$ cat config.mk
export PLATFORM = ihp-sg13g2
export DESIGN_NAME = rtc_read_sequencer_flat
export DESIGN_NICKNAME = d
export VERILOG_FILES = /design/src/rtl/rtc_seq_pkg.sv /design/src/rtl/rtc_read_sequencer_if.sv /design/src/rtl/rtc_addr_rom.sv /design/src/rtl/rtc_read_sequencer.sv /design/src/flat_wrapper.sv
export SDC_FILE = /design/constraint.sdc
export NUM_CORES = 1
export LEC_CHECK = 0
export BUFFER_PORTS_ARGS = -buffer_cell sg13g2_buf_2
export CORE_UTILIZATION = 49
export CTS_CLUSTER_SIZE = 6
export DETAILED_ROUTE_END_ITERATION = 10
export GPL_TIMING_DRIVEN = 0
export PLACE_DENSITY = 0.81
export SKIP_LAST_GASP = 1
export SLEW_MARGIN = 20
export SYNTH_ARGS = -nofsm -noshare
export SYNTH_HDL_FRONTEND = slang
export SYNTH_SLANG_ARGS = --single-unit
$ cat constraint.sdc
create_clock -name clk -period 3.3 [get_ports clk]
set_input_delay 0.33 -clock clk [delete_from_list [all_inputs] [get_ports clk]]
set_output_delay 0.33 -clock clk [all_outputs]
set_load 0.005 [all_outputs]
$ cat src/rtl/rtc_seq_pkg.sv
`default_nettype none
// ============================================================================
// Module      : rtc_seq_pkg
// Description : Shared state encoding, RTC register address table and
//               default dwell length for the RTC read sequencer.
// Revision    : 1.0 - initial release
// ============================================================================
package rtc_seq_pkg;

    typedef enum logic [1:0] {
        ST_IDLE = 2'd0,
        ST_RUN  = 2'd1,
        ST_DONE = 2'd2
    } seq_state_t;

    localparam int c_DWELL_DEFAULT = 74;
    localparam int c_TABLE_LEN     = 11;

    // Time/date registers first, then the three status registers.
    localparam logic [7:0] c_ADDR_TABLE [c_TABLE_LEN] = '{
        8'h21, 8'h22, 8'h23, 8'h24, 8'h25, 8'h26,
        8'h27, 8'h28, 8'h41, 8'h42, 8'h43
    };

endpackage
`default_nettype wire

$ cat src/rtl/rtc_read_sequencer_if.sv
`default_nettype none
// ============================================================================
// Module      : rtc_read_sequencer_if
// Description : Control/status bundle between read arbitration (master) and
//               the RTC read sequencer (slave). skip_mask exists only when
//               RTC_SEQ_SKIP_MASK_EN is defined.
// Revision    : 1.0 - initial release
// ============================================================================
interface rtc_read_sequencer_if #(
    parameter int ADDR_W = 8,
    parameter int IDX_W  = 4
`ifdef RTC_SEQ_SKIP_MASK_EN
    ,
    parameter int NUM_ADDR = 11
`endif
);
    logic              enable;
    logic              mode;
    logic              start;
    logic              pause;
`ifdef RTC_SEQ_SKIP_MASK_EN
    logic [NUM_ADDR-1:0] skip_mask;
`endif
    logic [ADDR_W-1:0] address;
    logic              addr_valid;
    logic [IDX_W-1:0]  idx;
    logic              busy;
    logic              sweep_done;

    modport master (
`ifdef RTC_SEQ_SKIP_MASK_EN
        output skip_mask,
`endif
        output enable, mode, start, pause,
        input  address, addr_valid, idx, busy, sweep_done
    );

    modport slave (
`ifdef RTC_SEQ_SKIP_MASK_EN
        input  skip_mask,
`endif
        input  enable, mode, start, pause,
        output address, addr_valid, idx, busy, sweep_done
    );
endinterface
`default_nettype wire

$ cat src/rtl/rtc_addr_rom.sv
`default_nettype none
// ============================================================================
// Module      : rtc_addr_rom
// Description : Combinational table-index to RTC register address lookup;
//               indices outside the table return 0.
// Revision    : 1.0 - initial release
// ============================================================================
module rtc_addr_rom
    import rtc_seq_pkg::*;
#(
    parameter int ADDR_W   = 8,
    parameter int NUM_ADDR = 11,
    parameter int IDX_W    = 4
) (
    input  wire logic [IDX_W-1:0]  i_idx,
    output logic      [ADDR_W-1:0] o_addr
);
    always_comb begin
        o_addr = '0;
        for (int k = 0; k < c_TABLE_LEN; k++) begin
            if (k < NUM_ADDR && int'(i_idx) == k) begin
                o_addr = ADDR_W'(c_ADDR_TABLE[k]);
            end
        end
    end
endmodule
`default_nettype wire

$ cat src/rtl/rtc_read_sequencer.sv
`default_nettype none
// ============================================================================
// Module      : rtc_read_sequencer
// Description : Steps through the RTC register table, holding each address
//               for DWELL cycles, in continuous or single-sweep mode.
//               Optional slot skipping enabled by RTC_SEQ_SKIP_MASK_EN.
// Revision    : 1.0 - initial release
// ============================================================================
module rtc_read_sequencer
    import rtc_seq_pkg::*;
#(
    parameter int ADDR_W   = 8,
    parameter int NUM_ADDR = 11,
    parameter int IDX_W    = 4,
    parameter int DWELL    = c_DWELL_DEFAULT,
    parameter int CNT_W    = 12
) (
    input wire logic            clk,
    input wire logic            reset,
    rtc_read_sequencer_if.slave bus
);
    seq_state_t          r_state, w_state_nxt;
    logic [CNT_W-1:0]    r_cnt, w_cnt_nxt;
    logic [IDX_W-1:0]    r_idx, w_idx_nxt;
    logic                r_mode, w_mode_nxt;
    logic                r_addr_valid, w_valid_nxt;
    logic                r_busy;
    logic                r_sweep_done, w_done_nxt;
    logic [ADDR_W-1:0]   r_address;
    logic [ADDR_W-1:0]   w_rom_addr;
    logic [NUM_ADDR-1:0] w_mask;
    logic                w_first_found, w_next_found;
    logic [IDX_W-1:0]    w_first_idx, w_next_idx;
    logic                w_slot_end;

`ifdef RTC_SEQ_SKIP_MASK_EN
    assign w_mask = bus.skip_mask;
`else
    assign w_mask = '0;
`endif

    assign w_slot_end = (r_cnt == CNT_W'(DWELL - 1));

    // Lowest unmasked slot overall, and lowest unmasked slot after r_idx.
    always_comb begin
        w_first_found = 1'b0;
        w_first_idx   = '0;
        w_next_found  = 1'b0;
        w_next_idx    = '0;
        for (int i = NUM_ADDR - 1; i >= 0; i--) begin
            if (!w_mask[i]) begin
                w_first_found = 1'b1;
                w_first_idx   = IDX_W'(i);
                if (i > int'(r_idx)) begin
                    w_next_found = 1'b1;
                    w_next_idx   = IDX_W'(i);
                end
            end
        end
    end

    always_comb begin
        w_state_nxt = r_state;
        w_cnt_nxt   = r_cnt;
        w_idx_nxt   = r_idx;
        w_mode_nxt  = r_mode;
        w_valid_nxt = r_addr_valid;
        w_done_nxt  = 1'b0;
        case (r_state)
            ST_IDLE: begin
                w_cnt_nxt   = '0;
                w_idx_nxt   = '0;
                w_valid_nxt = 1'b0;
                if (bus.enable && (!bus.mode || bus.start)) begin
                    w_mode_nxt = bus.mode;
                    if (w_first_found) begin
                        w_state_nxt = ST_RUN;
                        w_idx_nxt   = w_first_idx;
                        w_valid_nxt = 1'b1;
                    end else if (bus.mode) begin
                        w_state_nxt = ST_DONE;
                        w_done_nxt  = 1'b1;
                    end else begin
                        w_state_nxt = ST_RUN;
                    end
                end
            end
            ST_RUN: begin
                if (!bus.pause) begin
                    if (w_slot_end) begin
                        w_cnt_nxt = '0;
                        if (r_addr_valid && w_next_found) begin
                            w_idx_nxt = w_next_idx;
                        end else if (!r_addr_valid) begin
                            // Everything was masked; resume once a slot reappears.
                            if (w_first_found) begin
                                w_idx_nxt   = w_first_idx;
                                w_valid_nxt = 1'b1;
                            end
                        end else if (r_mode) begin
                            w_state_nxt = ST_DONE;
                            w_idx_nxt   = '0;
                            w_valid_nxt = 1'b0;
                            w_done_nxt  = 1'b1;
                        end else if (w_first_found) begin
                            w_idx_nxt  = w_first_idx;
                            w_done_nxt = 1'b1;
                        end else begin
                            w_idx_nxt   = '0;
                            w_valid_nxt = 1'b0;
                        end
                    end else begin
                        w_cnt_nxt = r_cnt + CNT_W'(1);
                    end
                end
            end
            ST_DONE: begin
                w_state_nxt = ST_IDLE;
                w_cnt_nxt   = '0;
                w_idx_nxt   = '0;
                w_valid_nxt = 1'b0;
            end
            default: begin
                w_state_nxt = ST_IDLE;
                w_cnt_nxt   = '0;
                w_idx_nxt   = '0;
                w_valid_nxt = 1'b0;
            end
        endcase
        // Abort overrides everything, including a pending sweep_done.
        if (!bus.enable) begin
            w_state_nxt = ST_IDLE;
            w_cnt_nxt   = '0;
            w_idx_nxt   = '0;
            w_valid_nxt = 1'b0;
            w_done_nxt  = 1'b0;
        end
    end

    rtc_addr_rom #(
        .ADDR_W   (ADDR_W),
        .NUM_ADDR (NUM_ADDR),
        .IDX_W    (IDX_W)
    ) u_rom (
        .i_idx  (w_idx_nxt),
        .o_addr (w_rom_addr)
    );

    always_ff @(posedge clk) begin
        if (!reset) begin
            r_state      <= ST_IDLE;
            r_cnt        <= '0;
            r_idx        <= '0;
            r_mode       <= 1'b0;
            r_addr_valid <= 1'b0;
            r_busy       <= 1'b0;
            r_sweep_done <= 1'b0;
            r_address    <= '0;
        end else begin
            r_state      <= w_state_nxt;
            r_cnt        <= w_cnt_nxt;
            r_idx        <= w_idx_nxt;
            r_mode       <= w_mode_nxt;
            r_addr_valid <= w_valid_nxt;
            r_busy       <= (w_state_nxt == ST_RUN);
            r_sweep_done <= w_done_nxt;
            r_address    <= w_valid_nxt ? w_rom_addr : '0;
        end
    end

    assign bus.address    = r_address;
    assign bus.addr_valid = r_addr_valid;
    assign bus.idx        = r_idx;
    assign bus.busy       = r_busy;
    assign bus.sweep_done = r_sweep_done;

endmodule
`default_nettype wire
$ cat src/flat_wrapper.sv
// flat-port wrapper written by rule: the top's interface ports become plain ports
module rtc_read_sequencer_flat import rtc_seq_pkg::*;
#(
    parameter int ADDR_W   = 8,
    parameter int NUM_ADDR = 11,
    parameter int IDX_W    = 4,
    parameter int DWELL    = c_DWELL_DEFAULT,
    parameter int CNT_W    = 12
)
  (clk, reset, bus_enable, bus_mode, bus_start, bus_pause, bus_address, bus_addr_valid, bus_idx, bus_busy, bus_sweep_done);
  rtc_read_sequencer_if #(.ADDR_W(ADDR_W), .IDX_W(IDX_W)) bus_i ();
  input wire logic clk;
  input wire logic reset;
  input wire logic [$bits(bus_i.enable)-1:0] bus_enable;
  input wire logic [$bits(bus_i.mode)-1:0] bus_mode;
  input wire logic [$bits(bus_i.start)-1:0] bus_start;
  input wire logic [$bits(bus_i.pause)-1:0] bus_pause;
  output wire logic [$bits(bus_i.address)-1:0] bus_address;
  output wire logic [$bits(bus_i.addr_valid)-1:0] bus_addr_valid;
  output wire logic [$bits(bus_i.idx)-1:0] bus_idx;
  output wire logic [$bits(bus_i.busy)-1:0] bus_busy;
  output wire logic [$bits(bus_i.sweep_done)-1:0] bus_sweep_done;
  assign bus_i.enable = bus_enable;
  assign bus_i.mode = bus_mode;
  assign bus_i.start = bus_start;
  assign bus_i.pause = bus_pause;
  assign bus_address = bus_i.address;
  assign bus_addr_valid = bus_i.addr_valid;
  assign bus_idx = bus_i.idx;
  assign bus_busy = bus_i.busy;
  assign bus_sweep_done = bus_i.sweep_done;
  rtc_read_sequencer #(.ADDR_W(ADDR_W), .NUM_ADDR(NUM_ADDR), .IDX_W(IDX_W), .DWELL(DWELL), .CNT_W(CNT_W)) u_core (.clk(clk), .reset(reset), .bus(bus_i));
endmodule
$ cat ihp-sg13g2_excerpts/config.mk
# Some lines of ihp-sg13g2/config.mk
# A value set with ?= is a default, which the design's own settings replace.
export DONT_USE_CELLS += \
sg13g2_lgcp_1 \
sg13g2_sighold \
sg13g2_slgcp_1 \
sg13g2_dfrbp_2
export CORE_MARGIN ?= 17.5
export PLACE_DENSITY ?= 0.65
export MIN_ROUTING_LAYER    ?= Metal2
export MAX_ROUTING_LAYER    ?= Metal5
$ cat ihp-sg13g2_excerpts/tech.lef
# Some lines of ihp-sg13g2/lef/sg13g2_tech.lef
LAYER Metal1
  TYPE ROUTING ;
  DIRECTION HORIZONTAL ;
  PITCH 0.42 ;
  WIDTH 0.16 ;
END Metal1
LAYER Metal2
  TYPE ROUTING ;
  DIRECTION VERTICAL ;
  PITCH 0.48 ;
  WIDTH 0.20 ;
END Metal2
LAYER Metal3
  TYPE ROUTING ;
  DIRECTION HORIZONTAL ;
  PITCH 0.42 ;
  WIDTH 0.20 ;
END Metal3
LAYER Metal4
  TYPE ROUTING ;
  DIRECTION VERTICAL ;
  PITCH 0.48 ;
  WIDTH 0.20 ;
END Metal4
LAYER Metal5
  TYPE ROUTING ;
  DIRECTION HORIZONTAL ;
  PITCH 0.42 ;
  WIDTH 0.20 ;
END Metal5
# Some lines of ihp-sg13g2/lef/sg13g2_stdcell.lef
SITE CoreSite
  CLASS CORE ;
  SIZE 0.48 BY 3.78 ;
END CoreSite
$ cat ihp-sg13g2_excerpts/setRC.tcl
# Some lines of ihp-sg13g2/setRC.tcl
# Resistance in kohm and capacitance in pF, per um of wire. Final timing uses extracted values instead.
set_layer_rc -layer Metal2 -resistance 2.53519E-03 -capacitance 1.69121E-04
set_layer_rc -layer Metal3 -resistance 1.54329E-03 -capacitance 1.82832E-04
set_layer_rc -layer Metal4 -resistance 6.31424E-04 -capacitance 1.66454E-04
set_layer_rc -layer Metal5 -resistance 6.84051E-04 -capacitance 8.57431E-05
set_wire_rc -signal -resistance 2.07259E-03 -capacitance 1.73072E-04
set_wire_rc -clock -resistance 2.48603E-03 -capacitance 1.44812E-04
$ cat ihp-sg13g2_excerpts/cells.lib
/* An excerpt, not the whole library; the values are those that the flow read. It holds, for a
   selection of cell families, the type with the most total area after synthesis of the first run.
   Some cells of the worst setup path after synthesis of the first run are included. Some of that
   path's arcs have their delay table, in full. The other tables are samples, cut to their first
   index points. Other cells, attributes and tables are omitted. */
/* ihp-sg13g2/lib/sg13g2_stdcell_typ_1p20V_25C.lib */
library (sg13g2_stdcell_typ_1p20V_25C) {
  delay_model : table_lookup;
  capacitive_load_unit (1,pf);
  leakage_power_unit : "1pW";
  time_unit : "1ns";
  voltage_unit : "1V";
  input_threshold_pct_fall : 50;
  input_threshold_pct_rise : 50;
  nom_temperature : 25;
  nom_voltage : 1.2;
  output_threshold_pct_fall : 50;
  output_threshold_pct_rise : 50;
  slew_lower_threshold_pct_fall : 20;
  slew_lower_threshold_pct_rise : 20;
  slew_upper_threshold_pct_fall : 80;
  slew_upper_threshold_pct_rise : 80;
  operating_conditions (sg13g2_stdcell_typ_1p20V_25C) {
    process : 1;
    temperature : 25;
    voltage : 1.2;
  }
  power_lut_template (POWER_7x7ds1) {
    variable_1 : input_transition_time;
    variable_2 : total_output_net_capacitance;
  }
  lu_table_template (TIMING_DELAY_7x7ds1) {
    variable_1 : input_net_transition;
    variable_2 : total_output_net_capacitance;
  }
  power_lut_template (passive_POWER_7x1ds1) {
    variable_1 : input_transition_time;
  }
  cell (sg13g2_and3_1) {
    area : 12.7008;
    pin (X) {
      direction : "output";
      function : "(A*B*C)";
      timing () {
        related_pin : "B";
        timing_sense : positive_unate;
        timing_type : combinational;
        cell_rise (TIMING_DELAY_7x7ds1) {
          index_1 ("0.0186, 0.0966, 0.174, 0.3294, 0.6408, 1.263, 2.5074");
          index_2 ("0.001, 0.0234, 0.039, 0.0648, 0.108, 0.18, 0.3");
          values ( \
            "0.0991048, 0.174572, 0.218677, 0.290269, 0.409874, 0.608918, 0.940411", \
            "0.129781, 0.205969, 0.250111, 0.321909, 0.441341, 0.640349, 0.971786", \
            "0.152556, 0.230409, 0.27465, 0.346648, 0.466386, 0.665333, 0.997062", \
            "0.186527, 0.267492, 0.311633, 0.383739, 0.503387, 0.701837, 1.03332", \
            "0.234867, 0.322889, 0.367178, 0.438386, 0.558913, 0.758174, 1.09012", \
            "0.300565, 0.402416, 0.448567, 0.520572, 0.640538, 0.838875, 1.17102", \
            "0.391261, 0.51569, 0.567002, 0.641074, 0.761564, 0.960369, 1.2917" \
          );
        }
      }
    }
    pin (A) {
      direction : "input";
      capacitance : 0.00253572;
    }
    pin (B) {
      direction : "input";
      capacitance : 0.00251441;
    }
    pin (C) {
      direction : "input";
      capacitance : 0.00252248;
    }
  }
  cell (sg13g2_dfrbpq_1) {
    area : 48.9888;
    cell_leakage_power : 510.516;
    pin (Q) {
      direction : "output";
      function : "IQ";
    }
    pin (CLK) {
      direction : "input";
      capacitance : 0.00276968;
      internal_power () {
        rise_power (passive_POWER_7x1ds1) {
          index_1 ("0.0186, 0.0966, 0.174");
          values ( \
            "0.0110468, 0.0106605, 0.0106869" \
          );
        }
      }
    }
    pin (D) {
      direction : "input";
      capacitance : 0.00141962;
    }
    pin (RESET_B) {
      direction : "input";
      capacitance : 0.00508666;
    }
    ff (IQ,IQN) {
      clear : "RESET_B'";
      clocked_on : "CLK";
      next_state : "D";
    }
  }
  cell (sg13g2_nand2_1) {
    area : 7.2576;
    cell_leakage_power : 81.2456;
    pin (Y) {
      direction : "output";
      function : "!(A*B)";
    }
    pin (A) {
      direction : "input";
      capacitance : 0.00288593;
    }
    pin (B) {
      direction : "input";
      capacitance : 0.00297812;
    }
  }
  cell (sg13g2_nand4_1) {
    area : 10.8864;
    pin (Y) {
      direction : "output";
      function : "!(A*B*C*D)";
      timing () {
        related_pin : "C";
        timing_sense : negative_unate;
        timing_type : combinational;
        cell_fall (TIMING_DELAY_7x7ds1) {
          index_1 ("0.0186, 0.0966, 0.174, 0.3294, 0.6408, 1.263, 2.5074");
          index_2 ("0.001, 0.0234, 0.039, 0.0648, 0.108, 0.18, 0.3");
          values ( \
            "0.0791897, 0.257114, 0.379621, 0.581898, 0.920276, 1.48483, 2.42468", \
            "0.10484, 0.287102, 0.410026, 0.612881, 0.951772, 1.51633, 2.45636", \
            "0.122763, 0.31317, 0.436788, 0.639716, 0.978718, 1.5433, 2.48382", \
            "0.149237, 0.359991, 0.487556, 0.692292, 1.03187, 1.59691, 2.53813", \
            "0.184844, 0.43981, 0.57861, 0.793643, 1.13878, 1.70466, 2.64554", \
            "0.231357, 0.56474, 0.728882, 0.968928, 1.3381, 1.91894, 2.86522", \
            "0.305536, 0.750595, 0.96008, 1.24848, 1.67121, 2.30329, 3.28792" \
          );
        }
      }
    }
    pin (A) {
      direction : "input";
      capacitance : 0.00287103;
    }
    pin (B) {
      direction : "input";
      capacitance : 0.00301034;
    }
    pin (C) {
      direction : "input";
      capacitance : 0.00302907;
    }
    pin (D) {
      direction : "input";
      capacitance : 0.00299934;
    }
  }
  cell (sg13g2_nor2_1) {
    area : 7.2576;
    cell_leakage_power : 82.9235;
    pin (Y) {
      direction : "output";
      function : "!(A+B)";
      internal_power () {
        related_pin : "B";
        rise_power (POWER_7x7ds1) {
          index_1 ("0.0186, 0.0966");
          index_2 ("0.001, 0.0234");
          values ( \
            "0.00214703, 0.00254861", \
            "0.00206685, 0.00230515" \
          );
        }
      }
    }
    pin (A) {
      direction : "input";
      capacitance : 0.00304068;
    }
    pin (B) {
      direction : "input";
      capacitance : 0.00291906;
    }
  }
  cell (sg13g2_nor2b_2) {
    area : 12.7008;
    pin (Y) {
      direction : "output";
      function : "!(A+!B_N)";
      timing () {
        related_pin : "A";
        timing_sense : negative_unate;
        timing_type : combinational;
        cell_rise (TIMING_DELAY_7x7ds1) {
          index_1 ("0.0186, 0.0966, 0.174, 0.3294, 0.6408, 1.263, 2.5074");
          index_2 ("0.001, 0.0468, 0.078, 0.1296, 0.216, 0.36, 0.6");
          values ( \
            "0.0307219, 0.166918, 0.257092, 0.405377, 0.653767, 1.06762, 1.75655", \
            "0.0513053, 0.202243, 0.292557, 0.441398, 0.690123, 1.10406, 1.79484", \
            "0.0617032, 0.235822, 0.327424, 0.476224, 0.724669, 1.13937, 1.82792", \
            "0.0761514, 0.293664, 0.394833, 0.548381, 0.797729, 1.21153, 1.90119", \
            "0.0947806, 0.380969, 0.505954, 0.681406, 0.944173, 1.36145, 2.05083", \
            "0.118572, 0.500238, 0.662401, 0.883606, 1.19224, 1.64553, 2.34493", \
            "0.148311, 0.654464, 0.874507, 1.16672, 1.56439, 2.11179, 2.89584" \
          );
        }
      }
    }
    pin (A) {
      direction : "input";
      capacitance : 0.00567165;
    }
    pin (B_N) {
      direction : "input";
      capacitance : 0.00268047;
    }
  }
  cell (sg13g2_o21ai_1) {
    area : 9.072;
    cell_leakage_power : 126.64;
    pin (Y) {
      direction : "output";
      function : "!((A1+A2)*B1)";
    }
    pin (A1) {
      direction : "input";
      capacitance : 0.00337155;
    }
    pin (A2) {
      direction : "input";
      capacitance : 0.0033406;
    }
    pin (B1) {
      direction : "input";
      capacitance : 0.00320963;
    }
  }
  cell (sg13g2_xor2_1) {
    area : 14.5152;
    cell_leakage_power : 184.817;
    pin (X) {
      direction : "output";
      function : "(A^B)";
    }
    pin (A) {
      direction : "input";
      capacitance : 0.00574527;
    }
    pin (B) {
      direction : "input";
      capacitance : 0.00513561;
    }
  }
}
-- The excerpt's cells in the synthesized netlist of the first run
- instances and area (cell type ; count ; area of all instances (sq um)):
    dfrbpq_1 ; 27 ; 1322.7
    nor2_1 ; 15 ; 108.9
    xor2_1 ; 7 ; 101.6
    nand2_1 ; 12 ; 87.1
    o21ai_1 ; 8 ; 72.6
    nand4_1 ; 3 ; 32.7
    and3_1 ; 2 ; 25.4
    nor2b_2 ; 1 ; 12.7
    types not in the excerpt (23) ; 77 ; 754.8
    all cells ; 152 ; 2518.3

-- Worst setup path after synthesis of the first run, arc by arc
OpenSTA, ideal clock, no wires.
- path kind: input to register
- arrival at the input port: 0.3300 ns
- arc by arc (cell type ; arc ; transitions ; input transition (ns) ; fanout ; load capacitance (pF) ; cell delay (ns) ; arrival at the output (ns)):
    nor2b_2 ; A->Y ; fall->rise ; 0.0000 ; 7 ; 0.0225 ; 0.0882 ; 0.4182
    nand4_1 ; C->Y ; rise->fall ; 0.1100 ; 5 ; 0.0179 ; 0.2468 ; 0.6650
    nor2_2 ; A->Y ; fall->rise ; 0.2296 ; 8 ; 0.0251 ; 0.1797 ; 0.8448
    nand3_1 ; B->Y ; rise->fall ; 0.1417 ; 1 ; 0.0029 ; 0.1024 ; 0.9472
    a221oi_1 ; B1->Y ; fall->rise ; 0.0640 ; 3 ; 0.0086 ; 0.1793 ; 1.1265
    and3_1 ; B->X ; rise->rise ; 0.1758 ; 1 ; 0.0014 ; 0.1544 ; 1.2809
- arrival time: 1.2809 ns
- data required time: 3.1813 ns
- path slack: 1.9004 ns

==> summary.md, run 1 <==
| Metric | Value |
|---|---|
| Largest net degree at the start of global routing | `9` |
| Final GP Congestion | `0.4907` |
| Final Hold Viols | `0` |
| Vias in the first global route | `1139` |
| RSZ-0062 raised after global routing | `false` |
| Clock Path Buffers | `2` |
| Drt initial violations | `78` |
| Final setup fails | `0` |
| Hold_buf cts | `0` |
| Layout cell share with drive strength beyond 1 | `13.04%` |
| CP max-delay cell | `nand4_1` |
| Finished Core Util | `61.75%` |
| Crit-path cells | `nor2b_2 -> nand4_1 -> nor2_2 -> nand3_1 -> a221oi_1 -> and3_1` |
| Metal3 routed WL | `1684 µm` |
| Avg Cell Area, Syn | `16.57 µm²` |
| Highest routed metal layer | `Metal4` |
| CTS Buf Count | `5` |
| CP top delay family | `simple AND/OR/NAND/NOR gates` |
| Largest stage delay on the critical path | `0.31 ns` |
| Outcome | `complete, no violations` |
| Setup TNS Final | `0 ns` |
| Post-CTS Setup Bufs | `0` |
| P_leak | `124.4 nW` |
| I/O pin total | `21` |
| WP data arrival | `1.61 ns` |
| Actual slew at the worst max-slew pin | `0.2893 ns` |
| Post-DP HPWL | `3263 µm` |
| Slew margin rel. | `88.46%` |
| Total of max-cap violations | `0` |
| Min-Delay Path Class | `register to register` |
| First-pass GRT wire length | `6818 µm` |
| Post-CTS resize count | `0` |
| Final Net Count | `214` |
| Maximum VDD drop | `1.157 mV` |
| Final Skew | `0.006168 ns` |
| Period utilization | `46.62%` |
| DRC | `0` |
| Pins Over Slew Limit | `0` |
| Metal4 Routed Length | `196 µm` |
| CP max FO | `8` |
| Post-Synthesis Cells | `152` |
| Cell accounting for the most synthesized area | `dfrbpq_1` |
| Routed wire length | `4047 µm` |
| Clock Latency Late Sink | `0.20 ns` |
| CP startpoint kind | `register` |
| TAP cells | `0` |
| Seq/Total Area, Yosys | `52.52%` |
| Sink Count | `27` |
| CTS tree | `built` |
| Synth unique cells | `31` |
| Vias post-DR | `1143` |
| Reg2reg setup slack | `1.76 ns` |
| Min Hold Slack | `0.2906 ns` |
| Core Box Area | `4834 µm²` |
| CTS Root Buffer Type | `buf_4` |
| # port buffers | `18` |
| Power per cell area | `198.4 nW/µm²` |
| Synth area leaders | `dfrbpq_1 53%, nor2_1 4.3%, xor2_1 4.0%` |
| Diodes inserted | `0` |
| Post-synth top area share | `52.52%` |
| Die ar. | `11380 µm²` |
| Max-fanout violation count | `0` |
| Critical setup path kind | `register to register` |
| Total GRT Usage | `5.462%` |
| Worst Path Required | `3.38 ns` |
| Synth Register Bits | `27` |
| Design Power | `0.5921 mW` |
| Site Rows | `18` |
| CP Capture Type | `register` |
| First drt pass iteration count | `4` |
| Fmax | `650.0 MHz` |
| Initial Util | `52.10%` |
| Mapped Area | `2518 µm²` |
| Initial antenna violation count | `0` |
| Yosys warning count | `1` |
| Die W | `106.7 µm` |
| Worst-path clk slew | `0.05 ns` |
| Metal2 wire length | `2165 µm` |
| Post-layout min period | `1.538 ns` |
| Area delta synth->final | `18.52%` |
| Routed WL per cell | `19.55 µm` |
| H-tree Lvls | `2` |
| Critical path buffer and inverter count | `0` |
| Antenna Nets Post-Route | `0` |
| Vias/cell | `5.522` |
| Die Y | `106.7 µm` |
| Total grt overflow | `0` |
-- cell type report --
type | instances | area [µm²]
Inverter | 5 | 27.22
Clock inverter | 1 | 5.443
Timing Repair Buffer | 22 | 192.3
Fill cell | 261 | 1849
Tie cell | 29 | 210.5
Buffer | 6 | 45.36
Multi-Input combinational cell | 112 | 1109
Sequential cell | 27 | 1323
Clock buffer | 5 | 72.58
-- metal layers --
metal | GRT usage (%) | vias to the layer above
Metal3 | 8.076 | 43
Metal4 | 0 | 0
Metal1 | - | 624
Metal5 | 0 | -
Metal2 | 14.55 | 476
-- worst min-delay path, delay by kind of cell (launching register included) --
family / cells / cell delay, ns
AO/OA/AOI/OAI: 1 / 0.05
flip-flops: 1 / 0.19
AND/OR/NAND/NOR: 1 / 0.03
-- state kept, by name (all words and copies together) (netlist names) --
name,cells
u_core.r_cnt,12
u_core.r_state,2
u_core.bus.idx,4
u_core.bus.address,6
u_core.bus.sweep_done,1
u_core.bus.addr_valid,1
u_core.r_mode,1
-- metrics by stage --
stage	worst slack, ns	instances	area, µm²
after CTS	1.771	207	2985
after detailed placement	1.628	201	2907
after global placement	1.634	197	2878
final	1.762	207	2985
after floorplan	1.900	179	2714
after global routing	1.570	207	2985
-- kinds of logic after synthesis --
family / count (synthesis) / share of synthesized area [%]
and+or+nand+nor: 81 / 29.61
buffers and inverters: 11 / 2.882
xor gates and xnor gates: 11 / 6.340
AOI/OAI and AO/OA: 20 / 8.068
DFF: 27 / 52.52
other: 2 / 0.5764
-- power breakdown --
part / switching (mW) / internal [mW]
registers: 0.00163 / 0.446
clock network: 0.0674 / 0.0570
logic: 0.0126 / 0.00769
total: 0.0816 / 0.510
-- synth_stat cells --
| cell type | count |
|---|---|
| a21oi_1 | 7 |
| xnor2_1 | 4 |
| nor2_2 | 1 |
| or3_1 | 2 |
| a22oi_1 | 1 |
| dfrbpq_1 | 27 |
| o21ai_1 | 8 |
| buf_2 | 1 |
| or4_1 | 1 |
| a21o_1 | 1 |
| nor4_1 | 5 |
| or2_1 | 1 |
| nand4_1 | 3 |
| nand2b_1 | 7 |
| a221oi_1 | 2 |
| nor3_1 | 10 |
| a21oi_2 | 1 |
| tiehi | 1 |
| and3_1 | 2 |
| nor2b_1 | 6 |
| nor2b_2 | 1 |
| xor2_1 | 7 |
| nor2_1 | 15 |
| inv_1 | 5 |
| buf_1 | 5 |
| and2_1 | 6 |
| nand2_1 | 12 |
| tielo | 1 |
| nand3_1 | 5 |
| nand3b_1 | 1 |
| and4_1 | 3 |
-- cell usage in the layout (no fill, tap or decap), types with 5 or more instances in the layout --
cell type	Yosys	routed
xor2_1	7	7
nor2b_1	6	6
tiehi	1	27
buf_2	1	19
a21oi_1	7	7
inv_1	5	6
nor4_1	5	5
buf_1	5	9
nor2_1	15	15
nor3_1	10	10
nand2_1	12	12
buf_4	0	5
dfrbpq_1	27	27
and2_1	6	6
nand3_1	5	5
nand2b_1	7	7
o21ai_1	8	8
-- worst paths after layout --
check                                from                               end  cells after the start
max          u_core.r_cnt[0]$_SDFFE_PN0N_  u_core.bus.address[6]$_SDFF_PN0_                      6
min            u_core.r_mode$_SDFFE_PN0P_        u_core.r_mode$_SDFFE_PN0P_                      2
max reg2reg  u_core.r_cnt[0]$_SDFFE_PN0N_  u_core.bus.address[6]$_SDFF_PN0_                      6
min reg2reg    u_core.r_mode$_SDFFE_PN0P_        u_core.r_mode$_SDFFE_PN0P_                      2
Power figures use the tool's default switching activity.
==> run 2: changes to the inputs <==
Settings changed: PLACE_DENSITY 0.81 to 0.84.
Clock period 3.3 ns to 1.2 ns, I/O delays scaled along.
==> run 2 against run 1 <==
Compared with the run above:
- the run now ends with negative setup slack unresolved
- clock power rose to 2.8 times the previous value
- fmax up 14%
- first-iteration DRC count up 60%
- final cell count up 14%
- die area unchanged
- sequential cell count unchanged
- combinational power rose to 3.2 times the previous value
- non-clock buffer count up 28
==> summary.md, run 2 (same netlist as run 1, synthesis figures left out) <==
| Metric | Value |
|---|---|
| I/O pin total | `21 (unchanged)` |
| Outcome | `finished with violations` |
| Die ar. | `11380 µm² (unchanged)` |
| First-pass GRT wire length | `8107 µm (+19%)` |
| Die W | `106.7 µm (unchanged)` |
| DRC | `0 (unchanged)` |
| Switch share | `14.25% (+0.47 points)` |
| # port buffers | `18 (unchanged)` |
| Commonest non-fill, non-tap cell in the layout | `buf_1` |
| Biggest register | `u_core.r_cnt` |
| Vias post-DR | `1402 (+23%)` |
| H-tree Lvls | `2 (unchanged)` |
| Reg2reg setup slack | `-0.15 ns (-1.91 ns)` |
| Final setup fails | `11 (+11)` |
| WP data arrival | `1.40 ns (-0.21 ns)` |
| Switching power | `0.2339 mW (+190%)` |
| First drt pass iteration count | `4 (unchanged)` |
| Total of max-cap violations | `0 (unchanged)` |
| Area delta synth->final | `34.73%` |
| Most frequent cells in the layout | `28 x buf_1, 27 x tiehi, 22 x buf_2, 22 x dfrbpq_1, 13 x nor2_1` |
| Slew margin rel. | `89.22% (+0.75 points)` |
| CTS Buf Count | `5 (unchanged)` |
| Initial antenna violation count | `0 (unchanged)` |
| Site Rows | `18 (unchanged)` |
| Power per cell area | `483.7 nW/µm² (+140%)` |
| Max reg flops | `12 (unchanged)` |
| CP startpoint kind | `register` |
| Fillers | `206 (-21%)` |
| Core Box Area | `4834 µm² (unchanged)` |
| Largest net degree at the start of global routing | `9 (unchanged)` |
| Design area | `3393 µm² (+14%)` |
| Total GRT Usage | `6.812% (+1.3 points)` |
| Final Net Count | `242 (+13%)` |
| Final Hold Viols | `0 (unchanged)` |
| CTS tree | `built` |
| Post-layout min period | `1.353 ns (-0.1852 ns)` |
| Drt initial violations | `125 (+60%)` |
| Routed wire length | `5784 µm (+43%)` |
| CP max FO | `5 (-3)` |
| Share of power burned in registers | `75.0% (-0.5 points)` |
| Period utilization | `112.8% (+66 points)` |
| Pins Over Slew Limit | `0 (unchanged)` |
| Clock Latency Late Sink | `0.20 ns (about the same)` |
| Logic gate share of total power | `3.9% (+0.5 points)` |
| CP Capture Type | `register` |
| Post-DP HPWL | `3487 µm (+6.9%)` |
| RSZ-0062 raised after global routing | `true` |
| Final GP Congestion | `0.5312 (+8.3%)` |
| Failing checks | `negative setup slack` |
| Worst-path clk slew | `0.05 ns (about the same)` |
| Actual slew at the worst max-slew pin | `0.2704 ns (-0.01890 ns)` |
| Maximum VDD drop | `6.510 mV (+460%)` |
| P_leak | `113.8 nW (-8.5%)` |
| Setup TNS Final | `-0.7187 ns (-0.7187 ns)` |
| Setup ws final | `-0.1531 ns (-1.915 ns)` |
| Final Skew | `0.007559 ns (+0.001391 ns)` |
| Diodes inserted | `0 (unchanged)` |
| Clock power frac | `21.0% (about the same)` |
| Initial Util | `52.10% (unchanged)` |
| Hold_buf cts | `0 (unchanged)` |
| Layout cell share with drive strength beyond 1 | `26.38% (+13 points)` |
| TAP cells | `0 (unchanged)` |
| Clock Path Buffers | `2 (unchanged)` |
| Max-fanout violation count | `0 (unchanged)` |
| Die Y | `106.7 µm (unchanged)` |
| CTS Root Buffer Type | `buf_4` |
| Vias in the first global route | `1201 (+5.4%)` |
| Sink Count | `27 (unchanged)` |
| Critical setup path kind | `register to register` |
| Routed WL per cell | `24.61 µm (+26%)` |
| Vias/cell | `5.966 (+8.0%)` |
| Fmax | `739.0 MHz (+14%)` |
| Int Pwr | `1.407 mW (+180%)` |
| Min-Delay Path Class | `primary input to register` |
| Dpl cell area | `2907 µm² (unchanged)` |
| Antenna Nets Post-Route | `0 (unchanged)` |
| Total grt overflow | `0 (unchanged)` |
| Worst Path Required | `1.25 ns (-2.13 ns)` |
-- run 2: worst paths after layout --
check	to	start	depth (start not counted)
worst max register to register	u_core.bus.address[1]$_SDFF_PN0_	u_core.r_cnt[7]$_SDFFE_PN0N_	7
worst min-delay path	u_core.r_mode$_SDFFE_PN0P_	reset	3
worst min register to register	u_core.r_mode$_SDFFE_PN0P_	u_core.r_mode$_SDFFE_PN0P_	2
worst max-delay path	u_core.bus.address[1]$_SDFF_PN0_	u_core.r_cnt[7]$_SDFFE_PN0N_	7
-- run 2: through the flow --
step                      instances  hold WS (ns)  utilization, %  power (mW)  setup WS, ns
after detailed placement        201        0.2844           60.14       1.302       -0.3549
after global routing            235       0.09204           70.20       1.690       -0.2404
after floorplan                 179        0.2117               -       1.280      -0.07141
after global placement          197        0.2711           59.53       1.299       -0.3051
after CTS                       226       0.08787           66.93       1.639      -0.02010
final                           235       0.08841           70.20       1.641       -0.1531
-- run 2: area by class of cell --
| class | instances | area, µm² | area share [%] |
|---|---|---|---|
| repair buffers | 52 | 497.1 | 14.65 |
| inverters | 5 | 29.03 | 0.8556 |
| multi-input cells | 112 | 1217 | 35.88 |
| flip-flops and latches | 27 | 1332 | 39.25 |
| plain buffers | 4 | 29.03 | 0.8556 |
| clock buffers | 5 | 72.58 | 2.139 |
| tie cells | 29 | 210.5 | 6.203 |
| clock inverters | 1 | 5.443 | 0.1604 |
-- run 2: worst max-delay path, cell delays in order, from the launching register on --
cell and delay [ns]:
dfrbpq_2 0.22, nor4_2 0.18, nand2_2 0.11, buf_1 0.10
nor3_2 0.11, o21ai_1 0.17, and2_1 0.15, nor4_2 0.16
-- run 2: layer usage --
layer / routed length, µm / global-route usage (%) / part of all wire (%) / vias to the layer above
Metal5: 35 / 0 / 0.61 / -
Metal4: 733 / 0.9931 / 13 / 7
Metal3: 2113 / 8.864 / 37 / 92
Metal2: 2902 / 18.74 / 50 / 626
Metal1: - / - / - / 677
-- run 2: repair_timing --
item,in CTS,in global routing
pin swaps,15,13
endpoints found under the hold margin,0,0
setup buffers,21,13
gates resized for setup,20,19
endpoints found under the setup margin,16,20
-- run 2: power by group through the flow --
stage | sequential (mW) | clock, mW | combinational, mW
final | 1.23 | 0.345 | 0.0648
after global placement | 1.25 | 0 | 0.0516
after global routing | 1.23 | 0.388 | 0.0718
after floorplan | 1.25 | 0 | 0.0337
after detailed placement | 1.25 | 0 | 0.0546
after CTS | 1.23 | 0.351 | 0.0572
==> run 3: changes to the inputs <==
Settings changed: PLACE_DENSITY 0.84 to default, PLACE_DENSITY_LB_ADDON from default to 0.2, SKIP_LAST_GASP 1 to default.
==> run 3 against run 2 <==
Compared with the run above:
- the run still ends with negative setup slack unresolved
- fmax up 1.2%
- non-clock buffer count grew 12
- register-to-register slack gained 0.02 ns
- die area stayed put
- power shrank 0.37%
- final cell count increased by 5.1%
- via count decreased by 3.0%
- setup slack improved by 0.016 ns
- worst hold slack gained 0.0091 ns
- critical path depth grew 7
- clock power decreased by 1%
- critical endpoint is now u_core.r_cnt[2]$_SDFFE_PN0N_
- largest cell class unchanged
==> summary.md, run 3 (same netlist as run 1, synthesis figures left out) <==
| Metric | Value |
|---|---|
| Setup ws final | `-0.1376 ns (+0.01551 ns)` |
| Dpl cell area | `2907 µm² (unchanged)` |
| Final GP Congestion | `0.4689 (-12%)` |
| Largest net degree at the start of global routing | `9 (unchanged)` |
| Vias in the first global route | `1270 (+5.7%)` |
| Storage element area | `1334 µm² (+0.14%)` |
| Highest routed metal layer | `Metal4` |
| Core Box Area | `4834 µm² (unchanged)` |
| Fillers | `231 (+12%)` |
| TAP cells | `0 (unchanged)` |
| Site Rows | `18 (unchanged)` |
| Most frequent cells in the layout | `38 x buf_1, 27 x tiehi, 25 x buf_2` |
| CP Capture Type | `register` |
| # port buffers | `18 (unchanged)` |
| Total of max-cap violations | `0 (unchanged)` |
| Worst Path Required | `1.29 ns (+0.04 ns)` |
| WP data arrival | `1.42 ns (+0.02 ns)` |
| CTS Root Buffer Type | `buf_4` |
| Diodes inserted | `0 (unchanged)` |
| Commonest non-fill, non-tap cell in the layout | `buf_1` |
| Post-DP HPWL | `3278 µm (-6.0%)` |
| P_leak | `102.5 nW (-9.9%)` |
| Routed wire length | `5177 µm (-10%)` |
| Final Net Count | `254 (+5.0%)` |
| Failing checks | `negative setup slack` |
| Max-fanout violation count | `0 (unchanged)` |
| Post-layout min period | `1.338 ns (-0.01551 ns)` |
| Metal2 wire length | `2683 µm (-7.5%)` |
| Drt initial violations | `140 (+12%)` |
| Max reg flops | `12 (unchanged)` |
| Area occupied by multi-input gates | `1207 µm² (-0.89%)` |
| CTS tree | `built` |
| Final Skew | `0.008157 ns (+0.0005988 ns)` |
| Vias post-DR | `1360 (-3.0%)` |
| First-pass GRT wire length | `7459 µm (-8.0%)` |
| CP max FO | `4 (-1)` |
| Worst-path clk slew | `0.05 ns (about the same)` |
| Design Power | `1.635 mW (-0.37%)` |
| Period utilization | `111.5% (-1.3 points)` |
| Min-Delay Path Class | `primary input to register` |
| Final setup fails | `12 (+1)` |
| Outcome | `finished with violations` |
| Final Hold Viols | `0 (unchanged)` |
| First drt pass iteration count | `4 (unchanged)` |
| Die W | `106.7 µm (unchanged)` |
| Critical setup path kind | `register to register` |
| Slew margin rel. | `92.73% (+3.5 points)` |
| Fmax | `747.6 MHz (+1.2%)` |
| Initial antenna violation count | `0 (unchanged)` |
| Biggest register | `u_core.r_cnt` |
| Routed WL per cell | `20.96 µm (-15%)` |
| Metal3 routed WL | `2246 µm (+6.3%)` |
| Maximum VDD drop | `1.864 mV (-71%)` |
| Sink Count | `27 (unchanged)` |
| Design area | `3451 µm² (+1.7%)` |
| Total grt overflow | `0 (unchanged)` |
| I/O pin total | `21 (unchanged)` |
| Min Hold Slack | `0.09750 ns (+0.009091 ns)` |
| Vias/cell | `5.506 (-7.7%)` |
| RSZ-0062 raised after global routing | `true` |
| Initial Util | `52.10% (unchanged)` |
| Finished Core Util | `71.40% (+1.2 points)` |
| Area delta synth->final | `37.03%` |
| Die Y | `106.7 µm (unchanged)` |
| Metal4 Routed Length | `247 µm (-66%)` |
| Actual slew at the worst max-slew pin | `0.1822 ns (-0.08824 ns)` |
| CP startpoint kind | `register` |
| H-tree Lvls | `2 (unchanged)` |
| CTS Buf Count | `5 (unchanged)` |
| Antenna Nets Post-Route | `0 (unchanged)` |
| Clock Path Buffers | `2 (unchanged)` |
| Die ar. | `11380 µm² (unchanged)` |
| Total GRT Usage | `6.043% (-0.77 points)` |
| DRC | `0 (unchanged)` |
| Power per cell area | `473.8 nW/µm² (-2.0%)` |
| Pins Over Slew Limit | `0 (unchanged)` |
| Clock Latency Late Sink | `0.19 ns (about the same)` |
| Layout cell share with drive strength beyond 1 | `25.10% (-1.3 points)` |
[run 3: cell count changes in the layout (fill, tap and decap cells not counted), moves of 2 or more]
cell,change
nor2_2,-2
buf_8,-2
nor2_1,+2
buf_2,+3
buf_1,+10
[run 3: critical path, cell delays in order (launching register included)]
cell and delay (ns):
dfrbpq_2 0.22, buf_1 0.08, buf_1 0.06, buf_1 0.07, buf_1 0.07, buf_1 0.07
buf_1 0.07, buf_1 0.07, buf_1 0.07, buf_1 0.07, buf_1 0.07, buf_1 0.08
buf_1 0.08, xor2_1 0.11, nor2_1 0.04
[run 3: per-stage QoR]
stage | instances | setup slack, ns | TNS, ns
floorplan | 179 | -0.07141 | -0.07141
global placement | 197 | -0.3075 | -2.277
detailed placement | 201 | -0.3443 | -3.491
CTS | 224 | -0.07063 | -0.3143
global route | 247 | -0.1958 | -1.792
finish | 247 | -0.1376 | -0.6981
[run 3: final cells by class]
cell class	count	area share (%)
multi-input cells	112	34.96
inverters	5	0.8412
clock inverters	1	0.1577
clock buffers	5	2.103
plain buffers	5	1.157
flip-flops and latches	27	38.64
repair buffers	63	16.04
tie cells	29	6.099
[run 3: report_power, final]
group / switching, mW / internal, mW
Clock: 0.183 / 0.157
Sequential: 0.00546 / 1.23
Combinational: 0.0385 / 0.0247
Total: 0.227 / 1.41
[run 3: repair_timing]
item,in CTS,in global routing
setup endpoints to repair,20,21
pin swaps,17,14
setup buffers,18,25
gates resized for setup,21,19
cloned,0,0
hold buffers,0,0
[run 3: worst paths after layout]
path | startpoint | endpoint | slack (ns) | cells past startpoint
worst max-delay path | u_core.r_cnt[2]$_SDFFE_PN0N_ | u_core.r_cnt[2]$_SDFFE_PN0N_ | -0.14 | 14
worst min-delay path | reset | u_core.r_mode$_SDFFE_PN0P_ | 0.1 | 3
worst max register to register | u_core.r_cnt[2]$_SDFFE_PN0N_ | u_core.r_cnt[2]$_SDFFE_PN0N_ | -0.14 | 14
worst min register to register | u_core.r_mode$_SDFFE_PN0P_ | u_core.r_mode$_SDFFE_PN0P_ | 0.30 | 2
[run 3: routing by layer]
layer | global-route usage [%] | vias up
Metal5 | 0 | -
Metal2 | 14.81 | 604
Metal4 | 0 | 0
Metal3 | 9.915 | 50
Metal1 | - | 706
